<file path="config.mk">
export PLATFORM = ihp-sg13g2
export DESIGN_NAME = muldiv_ctrl
export DESIGN_NICKNAME = d
export VERILOG_FILES = /design/src/rtl/muldiv_ctrl.sv
export SDC_FILE = /design/constraint.sdc
export NUM_CORES = 1
export LEC_CHECK = 0
export ABC_CLOCK_PERIOD_IN_PS = 1780
export BUFFER_PORTS_ARGS = -buffer_cell sg13g2_buf_2
export CAP_MARGIN = 20
export CORE_AREA = 20 20 162 165
export CTS_CLUSTER_SIZE = 7
export DETAILED_ROUTE_END_ITERATION = 10
export DIE_AREA = 0 0 182 185
export PLACE_DENSITY = 0.77
export SLEW_MARGIN = 20
export SYNTH_ARGS = -nofsm -noshare
export SYNTH_HDL_FRONTEND = slang
export SYNTH_SLANG_ARGS = --single-unit
</file>
<file path="constraint.sdc">
create_clock -name clk -period 1.78 [get_ports clk]
set_input_delay 0.178 -clock clk [delete_from_list [all_inputs] [get_ports clk]]
set_output_delay 0.178 -clock clk [all_outputs]
set_load 0.03 [all_outputs]
</file>
<file path="src/rtl/muldiv_ctrl.sv">
// muldiv_ctrl: sequences the iterative multiply/divide units and owns the architectural HI/LO registers.
// Latency: op sampled at edge N -> CLEAR(1) + RUN(CYCLES) + WRITE(1) busy cycles; HI/LO update on the edge leaving WRITE.
// Backpressure: busy stays high for the whole operation; new ops and HI/LO writes are dropped while busy.

module muldiv_ctrl #(
   parameter int MULT_CYCLES = 33,
   parameter int DIV_CYCLES  = 33,
   parameter int CNT_W       = 6
) (
   input  logic        clk,
   input  logic        reset,
   input  logic        op_mult,
   input  logic        op_div,
   input  logic [31:0] div_b,
   input  logic        hi_we,
   input  logic        lo_we,
   input  logic [31:0] wdata,
   input  logic [31:0] mult_hi,
   input  logic [31:0] mult_lo,
   input  logic [31:0] div_hi,
   input  logic [31:0] div_lo,
   output logic        mult_rst,
   output logic        mult_init,
   output logic        div_rst,
   output logic        div_init,
   output logic [31:0] hi_out,
   output logic [31:0] lo_out,
   output logic        busy,
   output logic        done,
   output logic        div_zero
);

   // Sequencer states
   localparam logic [1:0] S_IDLE  = 2'd0;
   localparam logic [1:0] S_CLEAR = 2'd1;
   localparam logic [1:0] S_RUN   = 2'd2;
   localparam logic [1:0] S_WRITE = 2'd3;

   // Operation select
   localparam logic SEL_MUL = 1'b0;
   localparam logic SEL_DIV = 1'b1;

   // Last counter value seen in RUN for each unit
   localparam logic [CNT_W-1:0] MULT_LAST = CNT_W'(MULT_CYCLES - 1);
   localparam logic [CNT_W-1:0] DIV_LAST  = CNT_W'(DIV_CYCLES - 1);

   // The counter must be able to hold the largest terminal value without wrapping
   generate
      if (((1 << CNT_W) <= MULT_CYCLES) || ((1 << CNT_W) <= DIV_CYCLES)) begin : g_bad_cnt_w
         $error("muldiv_ctrl: CNT_W too small for MULT_CYCLES/DIV_CYCLES");
      end
   endgenerate

   logic [1:0]       state_q, state_d;
   logic             sel_q, sel_d;
   logic [CNT_W-1:0] cnt_q, cnt_d;
   logic [31:0]      hi_q, hi_d;
   logic [31:0]      lo_q, lo_d;
   logic             mult_rst_q, mult_rst_d;
   logic             mult_init_q, mult_init_d;
   logic             div_rst_q, div_rst_d;
   logic             div_init_q, div_init_d;
   logic             busy_q, busy_d;
   logic             done_q, done_d;
   logic             div_zero_q, div_zero_d;
   logic [CNT_W-1:0] run_last;
   logic             divisor_zero;

   assign run_last     = (sel_q == SEL_DIV) ? DIV_LAST : MULT_LAST;
   assign divisor_zero = (div_b == 32'd0);

   // Next-state, op select and divide-by-zero detection; multiply wins over divide
   always_comb begin
      state_d    = state_q;
      sel_d      = sel_q;
      div_zero_d = 1'b0;
      case (state_q)
         S_IDLE: begin
            if (op_mult) begin
               sel_d   = SEL_MUL;
               state_d = S_CLEAR;
            end else if (op_div) begin
               if (divisor_zero) begin
                  div_zero_d = 1'b1;
               end else begin
                  sel_d   = SEL_DIV;
                  state_d = S_CLEAR;
               end
            end
         end
         S_CLEAR: begin
            state_d = S_RUN;
         end
         S_RUN: begin
            if (cnt_q == run_last) begin
               state_d = S_WRITE;
            end
         end
         S_WRITE: begin
            state_d = S_IDLE;
         end
         default: begin
            state_d = S_IDLE;
         end
      endcase
   end

   // Iteration counter: cleared in CLEAR, counts every RUN cycle, exits before it can wrap
   always_comb begin
      cnt_d = cnt_q;
      if (state_q == S_CLEAR) begin
         cnt_d = '0;
      end else if (state_q == S_RUN) begin
         cnt_d = cnt_q + CNT_W'(1);
      end
   end

   // HI/LO: direct writes only when idle; the selected unit's result is captured in WRITE
   always_comb begin
      hi_d = hi_q;
      lo_d = lo_q;
      if (state_q == S_IDLE) begin
         if (hi_we) begin
            hi_d = wdata;
         end
         if (lo_we) begin
            lo_d = wdata;
         end
      end else if (state_q == S_WRITE) begin
         hi_d = (sel_q == SEL_DIV) ? div_hi : mult_hi;
         lo_d = (sel_q == SEL_DIV) ? div_lo : mult_lo;
      end
   end

   // Unit controls and status decoded from the next state so they are registered
   always_comb begin
      mult_rst_d  = (state_d == S_CLEAR) && (sel_d == SEL_MUL);
      mult_init_d = (state_d == S_RUN)   && (sel_d == SEL_MUL);
      div_rst_d   = (state_d == S_CLEAR) && (sel_d == SEL_DIV);
      div_init_d  = (state_d == S_RUN)   && (sel_d == SEL_DIV);
      busy_d      = (state_d != S_IDLE);
      done_d      = (state_d == S_WRITE);
   end

   // State and datapath registers; reset aborts any operation without a unit clear pulse
   always_ff @(posedge clk or posedge reset) begin
      if (reset) begin
         state_q     <= S_IDLE;
         sel_q       <= SEL_MUL;
         cnt_q       <= '0;
         hi_q        <= 32'd0;
         lo_q        <= 32'd0;
         mult_rst_q  <= 1'b0;
         mult_init_q <= 1'b0;
         div_rst_q   <= 1'b0;
         div_init_q  <= 1'b0;
         busy_q      <= 1'b0;
         done_q      <= 1'b0;
         div_zero_q  <= 1'b0;
      end else begin
         state_q     <= state_d;
         sel_q       <= sel_d;
         cnt_q       <= cnt_d;
         hi_q        <= hi_d;
         lo_q        <= lo_d;
         mult_rst_q  <= mult_rst_d;
         mult_init_q <= mult_init_d;
         div_rst_q   <= div_rst_d;
         div_init_q  <= div_init_d;
         busy_q      <= busy_d;
         done_q      <= done_d;
         div_zero_q  <= div_zero_d;
      end
   end

   assign mult_rst  = mult_rst_q;
   assign mult_init = mult_init_q;
   assign div_rst   = div_rst_q;
   assign div_init  = div_init_q;
   assign hi_out    = hi_q;
   assign lo_out    = lo_q;
   assign busy      = busy_q;
   assign done      = done_q;
   assign div_zero  = div_zero_q;

endmodule

</file>
* After elaboration in Yosys (flattened, before gate mapping)
Cells that the tools add are included.
Cells by class: add/sub/neg operators 1, multipliers 0, divide/modulo/power cells 0, $lt $le $gt $ge 0, equal/unequal tests 9, shifts and indexed selects 0, multiplexer cells 23, bitwise logic cells 1, reductions and logical operators 11
Operators with widths (count):
- $mux 32 | 8
- $logic_not 32->1 | 1
- $mux 6 | 2
- $eq 2x2->1 const B | 4
- $mux 1 | 8
- $mux 2 | 4
- $pmux 2 s4 | 1
- $add 6x1->6 const B | 1
- $eq 6x6->1 const B | 1
- $reduce_bool 2->1 | 3
- $eq 2x1->1 const B | 2
- $logic_and 1x1->1 | 4
- $ne 2x2->1 const B | 2
- $reduce_and 2->1 | 2
- $logic_not 2->1 | 1
- $not 1->1 | 1
Storage, ports and cells: bits in registers 80, bits in latches 0, memory bits (writable) 0, memory bits (read-only) 0, input bits 198, output and inout bits 71, word-level logic and storage cells 57, memories kept 0

* Depth between registers and ports, before layout
Gate-level depths: netlist (run 1).
word-level depth 7, depth in mapped cells 8, mapped depth without buffers 4

* Worst setup path before layout (run 1)
No wires, ideal clock.
path type reg-to-reg, start point register state_q[1], end point register hi_q[20], in the netlist hi_out[20], arrival 721 ps, required time 1653 ps, slack 932 ps, stages on the path, launching flop included 9, path through dfrbpq_1 buf_8 nor2_2 buf_8 a21oi_2 buf_8 buf_8 nand2_1 o21ai_1
Between the ends: cells in the longest elaborated chain, start to end 3, elaborated cells on any way between the ends 6
RTL lines:
- from (decl) | RTL line 54 | logic [1:0] state_q, state_d;
- from (signal assigned) | RTL line 161 | state_q <= state_d;
- $eq 2x2->1 or $logic_not 2->1 (tied branches) | RTL line 129, 122
- $reduce_bool 2->1 (no line) or $ne 2x2->1 (tied branches)
- $reduce_and 2->1 (no line)
- to (signal assigned) | RTL line 164 | hi_q <= hi_d;
- to (decl) | RTL line 57 | logic [31:0] hi_q, hi_d;
Parallel ways exist; a longest one is shown, timed or not. A chain may end at the register's enable or synchronous reset.

* Final worst setup path (run 1)
start point register state_q[0], end point register hi_q[4], in the netlist hi_out[4]
Same word-level chain as after synthesis.

==> results.json, run 1 <==
{
  "vias": 4508,
  "p_leak_nw": 608,
  "drv_cap": 0,
  "die-area_um2": 33700,
  "yosysWarnings": 1,
  "cts_max_level": 4,
  "synth_area_per_cell_um2": 17.7,
  "tap_cells": 0,
  "vias_per_cell": 5.65,
  "start_util": 0.430,
  "clkSlewWorstSetupHoldPaths_ps": 30,
  "yosys-mux-area-fraction": 0.137,
  "finalCriticalPeriod_ps": 1350,
  "ios": 269,
  "rsz0062_at_grt": "false",
  "utilization": 0.581,
  "clock_skew_ps": 12.1,
  "r2r_slack_ps": 430,
  "path_class": "register to register",
  "cts_buffer_depth": 2,
  "yosysTopAreaCell": "dfrbpq_1",
  "endpoint_kind": "register",
  "hold_violations": 0,
  "violations": "max-fanout violations",
  "synthSimpleGateAreaFrac": 0.147,
  "ant_nets": 0,
  "drc": 0,
  "cts_made_buffers": 17,
  "io_buffer_count": 268,
  "cts_root_buf": "buf_8",
  "cts_setup_buffers": 0,
  "core_um2": 19800,
  "wl_um": 23300,
  "layout_commonest_cell": "buf_2",
  "synth_compound_area_frac": 0.164,
  "gp_congestion": 0.632,
  "yosys-top-cells-area": "dfrbpq_1 46%, o21ai_1 15%, mux2_1 14%",
  "worst-endpoint-arrival_ps": 1520,
  "drv_fanout": 1,
  "drv_slew": 0,
  "core.rowCount": 37,
  "synth-xor-area-share": 0.00171,
  "first_iter_violations": 214,
  "hpwl_um": 19700,
  "cts.sinks": 80,
  "setup_violations": 0,
  "post_synth_num_cell_types": 25,
  "min_path_type": "input pin to register",
  "grt_pass1_vias": 4682,
  "synthesis.area_um2": 8510,
  "fmax_mhz": 742,
  "synth_cells": 480,
  "maxSlewHeadroom": 0.897,
  "finalSetupTns_ps": 0,
  "synth_comb_area_leader": "compound AO/OA/AOI/OAI gates",
  "grt_max_degree": 17,
  "grt_pass1_wl_um": 34100,
  "track_usage": 0.0909,
  "wire_per_inst_um": 29.2,
  "overflow": 0,
  "cts.repair.resized": 0,
  "cts_tree": "built",
  "syn_to_final_growth_pct": 35.2,
  "syn_nets": 678,
  "vdd_ir_drop_max_v": 0.00687,
  "ys_seq_area_frac": 0.461,
  "antenna_found_initial": 0,
  "nets": 998,
  "cp.required_ps": 1950,
  "tightest_slew_ps": 257,
  "die_h_um": 185,
  "finalCritPeriodShare": 0.757,
  "start_kind": "register",
  "power_density_nw_per_um2": 865,
  "hold_buffers": 0,
  "drive_above_1_share": 0.378,
  "final_cell_mix": "271 x buf_2, 141 x o21ai_1, 80 x dfrbpq_1, 70 x nand2_1, 66 x buf_1",
  "status": "complete, but fails checks",
  "first_pass_iters": 4,
  "die_x_um": 182,
  "yosys_most_used_dff": "dfrbpq_1",
  "synth_top_area_frac": 0.461,
  "ys_ff_latch": 80,
  "clk_latency_ps": 300,
  "diodes": 0,
  "critPathMaxFanout": 8
}
-- routing by layer --
| metal | track usage | wire length [um] |
|---|---|---|
| Metal2 | 0.232 | 12800 |
| Metal4 | 0 | 456 |
| Metal5 | 0 | 0 |
| Metal3 | 0.143 | 10100 |
-- path summary, 6_finish.rpt --
kind	start	endpoint	cells after the start
max reg2reg	state_q[0]$_DFF_PP0_	hi_out[4]$_DFFE_PP0P_	7
min reg2reg	lo_out[24]$_DFFE_PP0P_	lo_out[24]$_DFFE_PP0P_	2
max in group asynchronous	reset	hi_out[26]$_DFFE_PP0P_	4
min in group asynchronous	reset	lo_out[18]$_DFFE_PP0P_	2
max	state_q[0]$_DFF_PP0_	hi_out[4]$_DFFE_PP0P_	7
min	op_mult	mult_rst$_DFF_PP0_	3
-- worst max-delay path: stages, from the launching register on --
cell      delay, ps
dfrbpq_1        210
nor2_2          150
buf_1           180
buf_1           190
buf_1           210
nand2b_1        130
o21ai_1          70
o21ai_1          90
-- kinds of logic (layout without fill, tap and decap cells) --
| kind of cell | after synthesis | in the layout |
|---|---|---|
| xor gates and xnor gates | 1 | 1 |
| and+or+nand+nor | 140 | 140 |
| AOI/OAI and AO/OA | 152 | 152 |
| muxes | 64 | 64 |
| buffers and inverters | 43 | 361 |
| DFF | 80 | 80 |
-- report_power, final --
| part | total, mW | internal, mW | switching, mW |
|---|---|---|---|
| clock | 1.93 | 1.34 | 0.584 |
| combinational | 4.07 | 1.60 | 2.47 |
| sequential | 3.96 | 3.66 | 0.301 |
| total | 9.95 | 6.60 | 3.35 |
-- layout make-up --
class / count / area (um2)
repair buffers: 339 / 2980
multi-input cells: 357 / 3820
inverters: 5 / 27.2
clock buffers: 17 / 749
flip-flops and latches: 80 / 3920
fillers: 1076 / 8300
-- metrics by stage --
step,hold slack [ps],instances,total power [mW],setup slack (ps),area (um2)
floorplan,270,480,7.20,6.21,8510
global placement,272,781,7.93,569,10800
detailed placement,275,781,8.06,498,10800
CTS,70.8,798,10.0,424,11500
global route,74.0,798,10.5,287,11500
finish,79.0,798,9.95,433,11500
-- cell usage after synthesis (2+ instances only) --
master and number:
nor2b_1 3, o21ai_1 141, inv_1 5, nand3_1 2
nand2b_1 34, nor3_1 7, and2_1 3, nor4_1 2
dfrbpq_1 80, nor2_2 2, nand4_1 3, buf_8 26
mux2_1 64, a21oi_2 2, buf_4 3, a21oi_1 8
nor4_2 8, nor2_1 4, buf_2 8, nand2_1 70
-- state kept, by name, summed over array words and instances (netlist names) --
register   count
busy           1
cnt_q          6
div_init       1
div_rst        1
div_zero       1
done           1
hi_out        32
lo_out        32
mult_init      1
mult_rst       1
sel_q          1
state_q        2
Power figures use the tool's default switching activity.
==> run 2: changes to the inputs <==
==> config.mk (replaced) <==
export PLATFORM = ihp-sg13g2
export DESIGN_NAME = muldiv_ctrl
export DESIGN_NICKNAME = d
export VERILOG_FILES = /design/src/rtl/muldiv_ctrl.sv
export SDC_FILE = /design/constraint.sdc
export NUM_CORES = 1
export LEC_CHECK = 0
export ABC_CLOCK_PERIOD_IN_PS = 1300
export BUFFER_PORTS_ARGS = -buffer_cell sg13g2_buf_2
export CAP_MARGIN = 20
export CORE_AREA = 20 20 155 158
export CTS_CLUSTER_SIZE = 7
export DETAILED_ROUTE_END_ITERATION = 10
export DIE_AREA = 0 0 175 178
export PLACE_DENSITY = 0.81
export SLEW_MARGIN = 20
export SYNTH_ARGS = -nofsm -noshare
export SYNTH_HDL_FRONTEND = slang
export SYNTH_SLANG_ARGS = --single-unit
==> constraint.sdc (replaced) <==
create_clock -name clk -period 1.3 [get_ports clk]
set_input_delay 0.13 -clock clk [delete_from_list [all_inputs] [get_ports clk]]
set_output_delay 0.13 -clock clk [all_outputs]
set_load 0.03 [all_outputs]
==> results.json, run 2 (synthesized netlist as in run 1, its figures left out) <==
{
  "cts_root_buf": "buf_4",
  "cts_max_level": 4,
  "io_buffer_count": 268,
  "layout_commonest_cell": "buf_2",
  "hold_violations": 0,
  "grt_pass1_wl_um": 33300,
  "wire_per_inst_um": 28.6,
  "ant_nets": 0,
  "clkSlewWorstSetupHoldPaths_ps": 30,
  "drc": 0,
  "grt_pass1_vias": 4626,
  "die-area_um2": 31200,
  "crit_path_start": "sel_q$_DFF_PP0_",
  "fin_ws_ps": 161,
  "cts_made_buffers": 17,
  "drv_cap": 0,
  "finalCritPeriodShare": 0.876,
  "worst-endpoint-arrival_ps": 1340,
  "min_from": "div_b[18]",
  "status": "complete, but fails checks",
  "start_util": 0.478,
  "critPathMaxFanout": 8,
  "min_path_type": "input pin to register",
  "track_usage": 0.0966,
  "fmax_mhz": 878,
  "grt_max_degree": 17,
  "cp.required_ps": 1500,
  "overflow": 0,
  "die_h_um": 178,
  "start_kind": "register",
  "tightest_slew_ps": 234,
  "r2r-end": "hi_out[6]$_DFFE_PP0P_",
  "clock_skew_ps": 3.11,
  "utilization": 0.638,
  "nets": 1006,
  "n_fill_cell": 908,
  "gp_congestion": 0.658,
  "vdd_ir_drop_max_v": 0.0230,
  "wl_um": 23000,
  "cts_setup_buffers": 0,
  "first_pass_iters": 5,
  "place_ws_ps": 167,
  "cts.repair.resized": 0,
  "drv_slew": 0,
  "hold_buffers": 2,
  "setup_violations": 0,
  "syn_to_final_growth_pct": 33.3,
  "ios": 269,
  "tap_cells": 0,
  "cts_tree": "built",
  "power_density_nw_per_um2": 1130,
  "r2r_slack_ps": 160,
  "p_leak_nw": 490,
  "die_x_um": 175,
  "first_iter_violations": 159,
  "core_um2": 17800,
  "hpwl_um": 19900,
  "violations": "max-fanout violations",
  "antenna_found_initial": 0,
  "drive_above_1_share": 0.392,
  "vias": 4469,
  "whs_path_depth": 4,
  "endpoint_kind": "register",
  "cts.sinks": 80,
  "vias_per_cell": 5.54,
  "diodes": 0,
  "maxSlewHeadroom": 0.907,
  "path_class": "register to register",
  "rr_worst_depth": 5,
  "final_cell_mix": "276 x buf_2, 141 x o21ai_1, 80 x dfrbpq_1, 70 x nand2_1, 64 x mux2_1",
  "finalSetupTns_ps": 0,
  "finalCriticalPeriod_ps": 1140,
  "core.rowCount": 35,
  "whs_endpoint": "div_zero$_DFF_PP0_",
  "drv_fanout": 1,
  "clk_latency_ps": 330,
  "cts_buffer_depth": 2,
  "total_power_mw": 12.8,
  "reg2reg_from": "sel_q$_DFF_PP0_",
  "rsz0062_at_grt": "false"
}
[run 2: cell types whose count changed in the layout (fill, tap and decap cells not counted), sizes merged]
| cell | previous run | this run |
|---|---|---|
| buf | 356 | 362 |
| dlygate4sd3 | 0 | 2 |
[run 2: critical path: stages (launching register included)]
cell and delay [ps]:
dfrbpq_1 180, buf_2 160, buf_1 240, mux2_1 220, o21ai_1 130, o21ai_1 90
[run 2: through the flow]
step	hold WS (ps)	std cells	area, um2
floorplan	222	480	8510
global placement	272	787	10900
detailed placement	275	787	10900
CTS	35.9	806	11300
global route	24.9	806	11300
finish	50.3	806	11300
[run 2: final cells by class]
class | count | area [um2] | area share
inverter | 5 | 29.0 | 0.00256
sequential | 80 | 3920 | 0.346
multi-input combinational | 357 | 3820 | 0.337
clock buffer | 17 | 392 | 0.0346
timing repair buffer | 347 | 3170 | 0.280
[run 2: worst max path at each step]
stage,endpoint,slack [ps],depth (start not counted)
floorplan,busy$_DFF_PP0_,270,1
global placement,hi_out[6]$_DFFE_PP0P_,210,5
detailed placement,lo_out[8]$_DFFE_PP0P_,170,5
CTS,lo_out[8]$_DFFE_PP0P_,160,5
global route,hi_out[6]$_DFFE_PP0P_,90,5
finish,hi_out[6]$_DFFE_PP0P_,160,5
[run 2: where the power goes]
part	total (mW)	switching [mW]	internal, mW
clock network	1.53	0.601	0.925
logic	5.83	3.45	2.38
registers	5.40	0.397	5.00
[run 2: layer usage]
layer   track usage  up-vias  wire length (um)
Metal4            0        4               327
Metal3        0.149       78             10000
Metal5            0        -                24
Metal2        0.250     1997             12600
Metal1            -     2390                 -
